<file path="config.mk">
export PLATFORM = ihp-sg13g2
export DESIGN_NAME = lane_enable_sequencer
export DESIGN_NICKNAME = d
export VERILOG_FILES = /design/src/rtl/lane_seq_pkg.sv /design/src/rtl/onehot_dec_en.sv /design/src/rtl/lane_enable_sequencer.sv
export SDC_FILE = /design/constraint.sdc
export NUM_CORES = 1
export LEC_CHECK = 0
export BUFFER_PORTS_ARGS = -buffer_cell sg13g2_buf_2
export CAP_MARGIN = 15
export CORE_AREA = 20 20 83 86
export CTS_CLUSTER_SIZE = 6
export DETAILED_ROUTE_END_ITERATION = 16
export DIE_AREA = 0 0 103 106
export GPL_ROUTABILITY_DRIVEN = 0
export MAX_ROUTING_LAYER = Metal4
export PLACE_DENSITY = 0.68
export REMOVE_ABC_BUFFERS = 1
export SKIP_LAST_GASP = 1
export SLEW_MARGIN = 20
export SYNTH_ARGS = -nofsm -noshare
export SYNTH_HDL_FRONTEND = slang
export SYNTH_SLANG_ARGS = --single-unit
</file>
<file path="constraint.sdc">
create_clock -name clk -period 1.45 [get_ports clk]
set_clock_uncertainty 0.1 [all_clocks]
set_input_delay 0.145 -clock clk [delete_from_list [all_inputs] [get_ports clk]]
set_output_delay 0.145 -clock clk [all_outputs]
set_load 0.1 [all_outputs]
</file>
<file path="src/rtl/lane_seq_pkg.sv">
// Shared types for the lane enable sequencer and its decode helpers.
package lane_seq_pkg;
   localparam int MODE_W = 2;

   typedef enum logic [MODE_W-1:0] {
      SINGLE = 2'd0,
      SWEEP  = 2'd1,
      BCAST  = 2'd2,
      RSVD   = 2'd3
   } mode_t;

   typedef enum logic {
      IDLE = 1'b0,
      RUN  = 1'b1
   } state_t;
endpackage

</file>
<file path="src/rtl/onehot_dec_en.sv">
// Combinational code-to-one-hot decoder with enable; codes >= OUT_W decode to zero.
module onehot_dec_en #(
   parameter int CODE_W = 3,
   parameter int OUT_W  = 8
) (
   input  logic [CODE_W-1:0] code,
   input  logic              en,
   output logic [OUT_W-1:0]  out
);
   always_comb begin
      out = '0;
      for (int i = 0; i < OUT_W; i++) out[i] = en && (code == CODE_W'(i));
   end
endmodule

</file>
<file path="src/rtl/lane_enable_sequencer.sv">
// Accepts {code, count, mode} and emits one registered enable word per cycle,
// walking lanes with wrap at OUT_W; en stalls the sweep and gates the output.
module lane_enable_sequencer
   import lane_seq_pkg::*;
#(
   parameter int CODE_W = 3,
   parameter int OUT_W  = 8
) (
   input  logic              clk,
   input  logic              rst,
   input  logic              en,
   input  logic              req_valid,
   output logic              req_ready,
   input  logic [CODE_W-1:0] req_code,
   input  logic [CODE_W-1:0] req_count,
   input  logic [MODE_W-1:0] req_mode,
   output logic [OUT_W-1:0]  o,
   output logic              o_valid,
   output logic              o_last,
   output logic              err
);
   if (OUT_W < 2 || OUT_W > 2**CODE_W) begin : g_bad_out_w
      $error("lane_enable_sequencer: OUT_W must be in 2..2**CODE_W");
   end

   localparam logic [CODE_W-1:0] LAST_LANE = CODE_W'(OUT_W - 1);

   state_t            state;
   mode_t             mode;
   logic [CODE_W-1:0] cur, rem;
   logic [OUT_W-1:0]  dec;
   logic              accept, illegal;
   mode_t             req_mode_t;

   assign req_ready  = (state == IDLE);
   assign accept     = req_valid & req_ready & en;
   assign req_mode_t = mode_t'(req_mode);
   assign illegal    = (int'(req_code) >= OUT_W) || (req_mode_t == RSVD);

   onehot_dec_en #(.CODE_W(CODE_W), .OUT_W(OUT_W)) u_dec (
      .code (cur),
      .en   (mode != BCAST),
      .out  (dec)
   );

   always_ff @(posedge clk or posedge rst) begin
      if (rst) begin
         state   <= IDLE;
         mode    <= SINGLE;
         cur     <= '0;
         rem     <= '0;
         o       <= '0;
         o_valid <= 1'b0;
         o_last  <= 1'b0;
         err     <= 1'b0;
      end else begin
         // Outputs default to idle each cycle; only a live beat drives them.
         o       <= '0;
         o_valid <= 1'b0;
         o_last  <= 1'b0;
         err     <= 1'b0;
         case (state)
            IDLE: begin
               if (accept) begin
                  if (illegal) begin
                     err <= 1'b1;
                  end else begin
                     cur   <= req_code;
                     rem   <= (req_mode_t == SWEEP) ? req_count : '0;
                     mode  <= req_mode_t;
                     state <= RUN;
                  end
               end
            end
            RUN: begin
               if (en) begin
                  o       <= (mode == BCAST) ? '1 : dec;
                  o_valid <= 1'b1;
                  o_last  <= (rem == '0);
                  if (rem == '0) begin
                     state <= IDLE;
                  end else begin
                     rem <= rem - 1'b1;
                     // Wrap at the real lane count, not at the code range.
                     cur <= (cur == LAST_LANE) ? '0 : cur + 1'b1;
                  end
               end
            end
            default: state <= IDLE;
         endcase
      end
   end
endmodule

</file>
==> metrics.md, run 1 <==
| Metric | Value |
|---|---|
| Hold/Removal Path Class | input port to register |
| Hold Buf Count CTS | 0 |
| Commonest cells after routing, fill and taps aside | buf_2, dfrbpq_1, a21oi_1, nor2_1, o21ai_1 |
| GR Layer Usage Metal3 | 0.0635 |
| Area share of and/or/nand/nor cells after synthesis | 0.241 |
| Routed wire length per instance | about 23 µm |
| CTS buffer count | 5 |
| Clock sink total | 20 |
| Pins over their fanout limit | 0 |
| Largest net degree at the start of global routing | 9 |
| I/O pins | 24 |
| DR vias/cell | between 5 and 6 |
| # DRC | 0 |
| Req. time, crit path | around 1.4 ns |
| Worst-path clk slew | about 0.050 ns |
| Pint | around 1.3 mW |
| Ys flop type | dfrbpq_1 |
| Final Hold Violating Endpoints | 0 |
| Max-Cap Viols | 0 |
| Cell area after synthesis | between 0.0015 and 0.002 mm² |
| Initial antenna violation count | 0 |
| Max clock buf depth | 2 |
| Htree depth | 2 |
| Min cycle time layout | approximately 1.1 ns |
| Peak per-stage delay on the critical path | 0.27 ns |
| Largest area contributor in the netlist | dfrbpq_1 |
| Setup TNS | 0 ns |
| Mux cell area share after synthesis | 0 |
| Fin. max-slew vios | 0 |
| Worst-Margin Slew | just under 0.3 ns |
| Post-Place Cell Area | roughly 0.0019 mm² |
| Slowest CP cell | dfrbpq_1 |
| CP Launch Type | register |
| Ant diodes | 0 |
| CP Capture Type | register |
| Core area | 0.00377 mm² |
| Worst skew pair latency | 0.18 ns |
| Status | complete, no violations |
| Die area | approximately 0.011 mm² |
| WP buf/inv | 1 |
| Area Growth Syn to Fin | 14.2% |
| First-pass GRT wire length | about 4.7 mm |
| Pwr/cell area | ~1100 mW/mm² |
| Largest family of logic cells by synthesized area | simple AND/OR/NAND/NOR gates |
| Root Buffer | buf_2 |
| Metal2 GRT Util | 0.104 |
| Cells after synthesis | slightly below 100 |
| Final setup vio count | 0 |
| Well Taps | 0 |
| Clock power share | 0.082 |
| # port buffers | 23 |
| Normalized max-slew margin | 0.882 |
| Initial Utilization | 0.450 |
| Cell variety after synth | 19 |
| Seq cells post-synth | 20 |
| Synth top area share | 0.578 |
| Logic pwr share | 0.387 |
| RSZ-0062 raised after global routing | false |
| Most Crowded Layer GR | Metal2 |
| CP max FO | 8 |
| Row count | 16 |
| Register area share after synthesis | 0.578 |
| Die H | around 110 µm |
| Ys Warns | 1 |
| Sw Pwr | 0.785 mW |
| Total track usage | 0.0568 |
| Routed WL | slightly below 3 mm |
| Post-synthesis compound-gate area fraction | 0.138 |
| Antenna Nets Post-Route | 0 |
| Arr. time, crit path | between 1 and 1.5 ns |
| CTS-repair resized insts | 0 |
| Crit share post-route | 0.765 |
| Fmax | between 0.9 and 1 GHz |
| Leakage power | roughly 120 nW |
| GRT Residual Overflow | 0 |
| Initial DRC count | 83 |
| Nets | between 100 and 150 |
| Top cells by area, synth | dfrbpq_1, a21oi_1, o21ai_1, nor2_1, nand3_1 |
| Largest delay contributor family on the critical path | flip-flops |
| TritonCTS clock tree | done |
| Metal4 GRT Util | 0 |
| VDD IR-drop max | 5.94 mV |
| Number of global-route vias before repair | about 750 |
| Share of layout cells above drive strength 1 | 0.258 |
| Final Instance Area | just under 0.002 mm² |
| Commonest non-fill, non-tap cell in the layout | buf_2 |
| Switching share of power | 0.378 |
| Post-CTS setup buffers | 0 |
| Post-synthesis area per instance | around 17 µm² |
| Post-synthesis xor/xnor area fraction | 0 |
| Die Width | about 100 µm |
| First-pass iteration count of the detailed router | 4 |
| Sequential Power Share | 0.531 |
| Fin Hold WS | 0.0357 ns |
| Total number of vias | 765 |
| Detailed Place HPWL | between 2 and 2.5 mm |
| CP Class | register to register |
| Cell Chain, Critical Path | buf_1 -> a22oi_1 -> or4_1 -> nand3_1 |
-- power groups by stage --
stage	Combinational (mW)	Sequential [mW]	Clock, mW
floorplan	0.347	1.38	0
finish	0.805	1.10	0.170
global placement	0.797	1.11	0
CTS	0.810	1.10	0.174
detailed placement	0.808	1.11	0
global route	0.872	1.12	0.196
-- worst reg2reg max path, delay by kind of cell (launching register included) --
kind	cells	stage delay [ns]
flops	1	0.27
compound gates	1	0.20
buf+inv	1	0.18
simple gates	2	0.24
-- cell type report --
cell class              instances  area, µm²
clock buffers                   5       45.4
fillers                       233       1840
flip-flops and latches         20        980
multi-input cells              70        642
inverters                       6       32.7
repair buffers                 27        238
-- worst paths after layout --
check                        startpoint  endpoint  slack [ns]  cells past startpoint
setup / recovery                  state    cur[0]        0.34                      4
hold / removal             req_count[2]    rem[2]        0.04                      3
setup reg to reg                  state    cur[0]        0.34                      4
hold reg to reg                 mode[1]   mode[1]        0.22                      2
max in group asynchronous           rst      o[1]        0.77                      3
min in group asynchronous           rst      o[5]        0.21                      2
-- cells by family after synthesis --
| logic type | after synthesis |
|---|---|
| flops | 20 |
| buf+inv | 9 |
| compound gates | 25 |
| simple gates | 45 |
-- through the flow --
| stage | cells | util | setup slack (ns) | total power [mW] |
|---|---|---|---|---|
| after floorplan | 96 | - | 0.248 | 1.73 |
| after global placement | 123 | 0.501 | 0.403 | 1.91 |
| after detailed placement | 123 | 0.501 | 0.374 | 1.92 |
| after CTS | 128 | 0.513 | 0.352 | 2.09 |
| after global routing | 128 | 0.513 | 0.281 | 2.19 |
| final | 128 | 0.513 | 0.340 | 2.08 |
-- cell usage after synthesis (2+ instances only) --
master,n
buf_2,2
dfrbpq_1,20
nand2_1,8
nor2_1,9
nor3_1,4
inv_1,6
a21oi_1,12
nand2_2,3
o21ai_1,9
nand3b_1,3
nand3_1,7
and2_1,6
a22oi_1,4
-- sequential cells by signal, summed over array words and instances, names as in the netlist --
signal   count
mode         2
o_last       1
o_valid      1
rem          3
state        1
o            8
err          1
cur          3
-- metal layers --
layer   share of wire  routed length (µm)
Metal5              0                   0
Metal4         0.0079                  23
Metal3           0.48                1380
Metal2           0.52                1500
Power figures use the tool's default switching activity.
==> run 2: changes to the inputs <==
ABC_AREA = 1   (was default)
PLACE_DENSITY = 0.7   (was 0.68)
clock period = 0.95 ns   (was 1.45 ns; I/O delays follow)
==> run 2 against run 1 <==
  * Wire length increased by 2.1%
  * Flip-flop and latch count unchanged
  * Total power increased by 58%
  * Combinational power increased by 61%
  * Clock power increased by 57%
  * Maximum frequency increased by 26%
  * Final cell count increased by 11%
  * Register-to-register slack got worse by 0.27 ns
  * Utilization increased by 3.4 points
  * Clock-buffer cell count unchanged
  * Final area increased by 6.6%
  * Largest power group unchanged
==> metrics.md, run 2 <==
| Metric | Value |
|---|---|
| Largest net degree at the start of global routing | 9 (unchanged) |
| Cells after synthesis | 104 (+5.1%) |
| Hold/Removal Path Class | input port to register |
| Top cells by area, synth | dfrbpq_1, nand2_1, nand3_1, a21oi_1, nand2_2 |
| Final Hold Violating Endpoints | 0 (unchanged) |
| First-pass GRT wire length | 4.94 mm (+4.4%) |
| Max FFs per register | 8 (unchanged) |
| Post-CTS setup buffers | 0 (unchanged) |
| Multi-input gate area | 593 µm² (-7.6%) |
| GRT Residual Overflow | 0 (unchanged) |
| Final Instance Area | 0.00206 mm² (+6.6%) |
| Register area share after synthesis | 0.578 (about the same) |
| CP max FO | 8 (unchanged) |
| Worst setup path endpoint | o[3] |
| Normalized max-slew margin | 0.913 (+0.0311) |
| Beginning of the critical path | state |
| Pins over their fanout limit | 0 (unchanged) |
| Core Util, Final | 0.547 (+0.0337) |
| Core area | 0.00377 mm² (unchanged) |
| CTS buffer count | 5 (unchanged) |
| Largest area contributor in the netlist | dfrbpq_1 |
| Cell variety after synth | 16 (-3) |
| Initial Utilization | 0.449 (-0.000481) |
| Worst-Margin Slew | 0.217 ns (-0.0780 ns) |
| Most frequent cell after synthesis | nand2_1 |
| Pwr/cell area | 1590 mW/mm² (+48%) |
| Biggest regs | o x8, cur x3, rem x3 |
| Routed wire length per instance | 20.8 µm (-7.9%) |
| Ant diodes | 0 (unchanged) |
| Row count | 16 (unchanged) |
| TritonCTS clock tree | done |
| Max-Cap Viols | 0 (unchanged) |
| First-pass iteration count of the detailed router | 4 (unchanged) |
| Area Growth Syn to Fin | 21.8% |
| Number of global-route vias before repair | 795 (+5.9%) |
| Die H | 106 µm (unchanged) |
| Req. time, crit path | 0.91 ns (-0.51 ns) |
| # port buffers | 23 (unchanged) |
| Commonest cells after routing, fill and taps aside | buf_2, nand2_1, dfrbpq_1, nand3_1, a21oi_1 |
| Routed WL | 2.96 mm (+2.1%) |
| Crit share post-route | 0.925 (+0.160) |
| Detailed Place HPWL | 2.26 mm (-3.0%) |
| Commonest cells post-synth | nand2_1, dfrbpq_1, nand3_1 |
| Min cycle time layout | 0.879 ns (-0.231 ns) |
| RSZ-0062 raised after global routing | false |
| Reg with most FFs | o |
| Ys Warns | 1 (unchanged) |
| Root Buffer | buf_2 |
| Status | complete, no violations |
| R2R Path Start | state |
| # DRC | 0 (unchanged) |
| Final setup vio count | 0 (unchanged) |
| CP Capture Type | register |
| Filler instances | 224 (-3.9%) |
| VDD IR-drop max | 8.51 mV (+43%) |
| Hold path startpoint | req_code[0] |
| CP Launch Type | register |
| Synth top area share | 0.578 (about the same) |
| Ys flop type | dfrbpq_1 |
| Initial DRC count | 64 (-23%) |
| Worst skew pair latency | 0.19 ns (about the same) |
| Nets | 156 (+9.9%) |
| FF-to-FF path depth | 4 (unchanged) |
| Total track usage | 0.0604 (+0.00352) |
| Clock sink total | 20 (unchanged) |
| Seq cells post-synth | 20 (unchanged) |
| Share of layout cells above drive strength 1 | 0.303 (+0.0450) |
| Die Width | 103 µm (unchanged) |
| I/O pins | 24 (unchanged) |
| DR vias/cell | 5.40 (-9.6%) |
| CP Class | register to register |
| Reg-to-reg endpoint | o[3] |
| Post-Place Cell Area | 0.00193 mm² (+1.9%) |
| Cell area after synthesis | 0.00169 mm² (-0.11%) |
| Fin. max-slew vios | 0 (unchanged) |
| Die area | 0.0109 mm² (unchanged) |
| Arr. time, crit path | 0.83 ns (-0.25 ns) |
| Total number of vias | 767 (+0.26%) |
| Post-synthesis area per instance | 16.3 µm² (-4.9%) |
| Initial antenna violation count | 0 (unchanged) |
| Antenna Nets Post-Route | 0 (unchanged) |
| Commonest non-fill, non-tap cell in the layout | buf_2 |
| Leakage power | 116 nW (-4.4%) |
| Htree depth | 2 (unchanged) |
| Seq. cell area | 982 µm² (+0.19%) |
| Fmax | 1.14 GHz (+26%) |
| R2r setup slk | 0.07 ns (-0.27 ns) |
| Max clock buf depth | 2 (unchanged) |
| Worst-path clk slew | 0.06 ns (about the same) |
| Well Taps | 0 (unchanged) |
[run 2: final cells by class]
class,instances,share of cell area
Sequential cell,20,0.475
Multi-Input combinational cell,69,0.287
Timing Repair Buffer,35,0.175
Inverter,13,0.0404
Clock buffer,5,0.0220
[run 2: power by group]
group	total (mW)	internal [mW]	switching (mW)
Sequential	1.71	1.56	0.154
Combinational	1.30	0.366	0.930
Clock	0.267	0.104	0.162
Total	3.28	2.03	1.25
[run 2: repair_timing]
item | in CTS | in global routing
resized for setup | 3 | 0
hold buffers | 5 | 0
setup endpoints to repair | 2 | 0
endpoints found under the hold margin | 4 | 0
[run 2: critical path: stages (launching register included)]
cell	delay, ns
dfrbpq_2	0.26
nand2_2	0.08
buf_1	0.11
buf_2	0.12
a21oi_1	0.07
[run 2: through the flow]
| step | total power [mW] | setup TNS [ns] | hold WS [ns] | std cells | worst slack, ns |
|---|---|---|---|---|---|
| after floorplan | 2.67 | -0.0134 | 0.0848 | 102 | -0.00672 |
| after CTS | 3.30 | 0 | 0.0201 | 142 | 0.0721 |
| after global placement | 2.97 | 0 | 0.164 | 133 | 0.0752 |
| after detailed placement | 2.99 | 0 | 0.173 | 133 | 0.0157 |
| after global routing | 3.46 | 0 | 0.0141 | 142 | 0.00424 |
| final | 3.28 | 0 | 0.0286 | 142 | 0.0712 |
[run 2: worst min path at each step]
stage,endpoint,cells past startpoint
final,cur[0],3
after global routing,cur[0],3
after CTS,cur[0],3
after detailed placement,o_last,1
after global placement,o_last,1
after floorplan,err,2
[run 2: per-layer routing]
| layer | track usage | routed length, µm |
|---|---|---|
| Metal3 | 0.0688 | 1380 |
| Metal4 | 0.000460 | 36 |
| Metal2 | 0.109 | 1540 |
| Metal5 | - | 0 |
[run 2: kinds of logic (layout without fill, tap and decap cells)]
logic type,after synthesis,count (layout),share of synthesized area
AOI/OAI and AO/OA,17,17,0.0910
buffers and inverters,15,53,0.0717
and+or+nand+nor,52,52,0.259
DFF,20,20,0.578
==> run 3: changes to the inputs <==
--- a/config.mk
+++ b/config.mk
@@ -9,11 +9,14 @@
 export BUFFER_PORTS_ARGS = -buffer_cell sg13g2_buf_2
 export CAP_MARGIN = 15
-export CORE_AREA = 20 20 83 86
+export CELL_PAD_IN_SITES_DETAIL_PLACEMENT = 0
+export CELL_PAD_IN_SITES_GLOBAL_PLACEMENT = 2
+export CORE_MARGIN = 20
+export CORE_UTILIZATION = 30
 export CTS_CLUSTER_SIZE = 6
 export DETAILED_ROUTE_END_ITERATION = 16
-export DIE_AREA = 0 0 103 106
 export GPL_ROUTABILITY_DRIVEN = 0
+export GPL_TIMING_DRIVEN = 1
 export MAX_ROUTING_LAYER = Metal4
-export PLACE_DENSITY = 0.7
+export PLACE_DENSITY_LB_ADDON = 0.1
 export REMOVE_ABC_BUFFERS = 1
 export SKIP_LAST_GASP = 1
--- a/constraint.sdc
+++ b/constraint.sdc
@@ -3,3 +3,3 @@
 set_input_delay 0.095 -clock clk [delete_from_list [all_inputs] [get_ports clk]]
 set_output_delay 0.095 -clock clk [all_outputs]
-set_load 0.1 [all_outputs]
+set_load 0.05 [all_outputs]
==> run 3 against run 2 <==
  * Register-to-register slack better by 0.02 ns
  * First-iteration DRC count down 50%
  * Die area up 21%
  * Sequential power about the same
  * Non-clock buffer count up 6
  * Final area up 2.5%
  * Clock power up 40%
  * Critical path type unchanged
==> metrics.md, run 3 (synthesis results as in run 2) <==
| Metric | Value |
|---|---|
| VDD IR-drop max | 9.84 mV (+16%) |
| CP Capture Type | register |
| Initial DRC count | 32 (-50%) |
| CP Class | register to register |
| Crit share post-route | 0.905 (-0.0201) |
| Worst-Margin Slew | 0.220 ns (+0.00284 ns) |
| DR vias/cell | 5.24 (-2.9%) |
| Root Buffer | buf_4 |
| Antenna Nets Post-Route | 0 (unchanged) |
| Slowest CP cell | dfrbpq_2 |
| Status | complete, no violations |
| Cell Chain, Critical Path | nand2_2 -> nand2_2 -> nand2_2 -> inv_4 -> nand2_1 -> nand2_1 |
| Normalized max-slew margin | 0.912 (-0.00113) |
| Core area | 0.00538 mm² (+43%) |
| CP dominant cell by count | nand2_2 |
| Routed WL | 3.25 mm (+9.8%) |
| Clock sink total | 20 (unchanged) |
| TritonCTS clock tree | done |
| Total track usage | 0.0520 (-0.00841) |
| # DRC | 0 (unchanged) |
| Metal4 WL | 0 µm (-100%) |
| Well Taps | 0 (unchanged) |
| Arr. time, crit path | 0.84 ns (about the same) |
| Nets | 162 (+3.8%) |
| Req. time, crit path | 0.93 ns (+0.02 ns) |
| Worst skew pair latency | 0.19 ns (about the same) |
| Worst Slack Setup Final | 0.0903 ns (+0.0191 ns) |
| Row count | 19 (+3) |
| Max-Cap Viols | 0 (unchanged) |
| Peak per-stage delay on the critical path | 0.24 ns (-0.02 ns) |
| First-pass iteration count of the detailed router | 2 (-2) |
| Htree depth | 2 (unchanged) |
| CTS buffer count | 5 (unchanged) |
| Die H | 115 µm (+8.6%) |
| Pwr/cell area | 1470 mW/mm² (-7.4%) |
| Ant diodes | 0 (unchanged) |
| Leakage power | 210 nW (+81%) |
| Number of global-route vias before repair | 859 (+8.1%) |
| Final setup vio count | 0 (unchanged) |
| Metal2 WL | 1.66 mm (+7.2%) |
| Largest net degree at the start of global routing | 9 (unchanged) |
| Share of layout cells above drive strength 1 | 0.277 (-0.0258) |
| Detailed Place HPWL | 2.46 mm (+9.0%) |
| CP max FO | 7 (-1) |
| Pins over their fanout limit | 0 (unchanged) |
| Fin Hold WS | 0.0168 ns (-0.0119 ns) |
| First-pass GRT wire length | 5.06 mm (+2.5%) |
| Routed wire length per instance | 22.0 µm (+5.3%) |
| Fin. max-slew vios | 0 (unchanged) |
| Max FFs per register | 8 (unchanged) |
| Max clock buf depth | 2 (unchanged) |
| Core Util, Final | 0.394 (-0.153) |
| Metal3 routed WL | 1.60 mm (+16%) |
| Die area | 0.0133 mm² (+21%) |
| GRT Residual Overflow | 0 (unchanged) |
| Worst-path clk slew | 0.04 ns (-0.02 ns) |
| Area Growth Syn to Fin | 24.9% |
| Final Hold Violating Endpoints | 0 (unchanged) |
| Initial antenna violation count | 0 (unchanged) |
| Commonest cells after routing, fill and taps aside | nand2_1, buf_2, dfrbpq_1, nand3_1 |
| Placed Cells | 136 (+2.3%) |
| Pre-CTS setup slack | 0.0201 ns (+0.00445 ns) |
| Die Width | 115 µm (+12%) |
| Total number of vias | 776 (+1.2%) |
| Reg with most FFs | o |
| Fmax | 1.16 GHz (+2.2%) |
| CP Launch Type | register |
| Min cycle time layout | 0.860 ns (-0.0191 ns) |
| Post-route insts no fill | 148 (+4.2%) |
| Initial Utilization | 0.315 (-0.134) |
| # port buffers | 23 (unchanged) |
| Hold/Removal Path Class | input port to register |
| I/O pins | 24 (unchanged) |
| Biggest regs | o x8, cur x3, rem x3 |
[run 3: changes by cell type in the layout (fill, tap and decap cells not counted), sizes merged]
| cell | previous run | this run |
|---|---|---|
| buf | 35 | 41 |
[run 3: worst max-delay path: cells and delay by family (launching register included)]
family                 cells  cell delay, ns
DFF                        1            0.24
buffers and inverters      1            0.06
and+or+nand+nor            5            0.36
[run 3: worst paths after layout]
kind,start,to,slack (ns),depth (start not counted)
setup / recovery,state,cur[2],0.09,6
hold / removal,req_mode[0],rem[2],0.02,3
min in group asynchronous,rst,o[4],0.24,3
max in group asynchronous,rst,err,0.47,3
setup reg to reg,state,cur[2],0.09,6
hold reg to reg,rem[2],o_last,0.17,1
[run 3: metrics by stage]
stage | instance area, µm² | power (mW) | TNS, ns
floorplan | 1660 | 2.40 | -0.00978
global placement | 1950 | 2.75 | 0
detailed placement | 1950 | 2.74 | 0
CTS | 2100 | 3.13 | 0
global route | 2120 | 3.30 | -0.00580
finish | 2120 | 3.11 | 0
[run 3: area by class of cell]
type / instances / area (µm²)
sequential: 20 / 982
clock buffer: 5 / 72.6
multi-input combinational: 69 / 593
inverter: 13 / 83.5
fill: 367 / 3260
timing repair buffer: 41 / 386
[run 3: per-layer routing]
metal	vias to the layer above	part of all wire	GRT usage
Metal3	0	0.49	0.0657
Metal4	0	0	0
Metal1	441	-	-
Metal2	335	0.51	0.0858
Metal5	-	0	-
[run 3: what timing repair did]
| action | CTS | global route |
|---|---|---|
| endpoints found under the setup margin | 0 | 12 |
| hold buffers | 5 | 0 |
| gates resized for setup | 0 | 1 |
| setup buffers | 0 | 2 |
| endpoints found under the hold margin | 4 | 0 |
[run 3: report_power, final]
part / switching (mW) / internal (mW)
logic: 0.697 / 0.359
clock network: 0.181 / 0.193
registers: 0.117 / 1.56
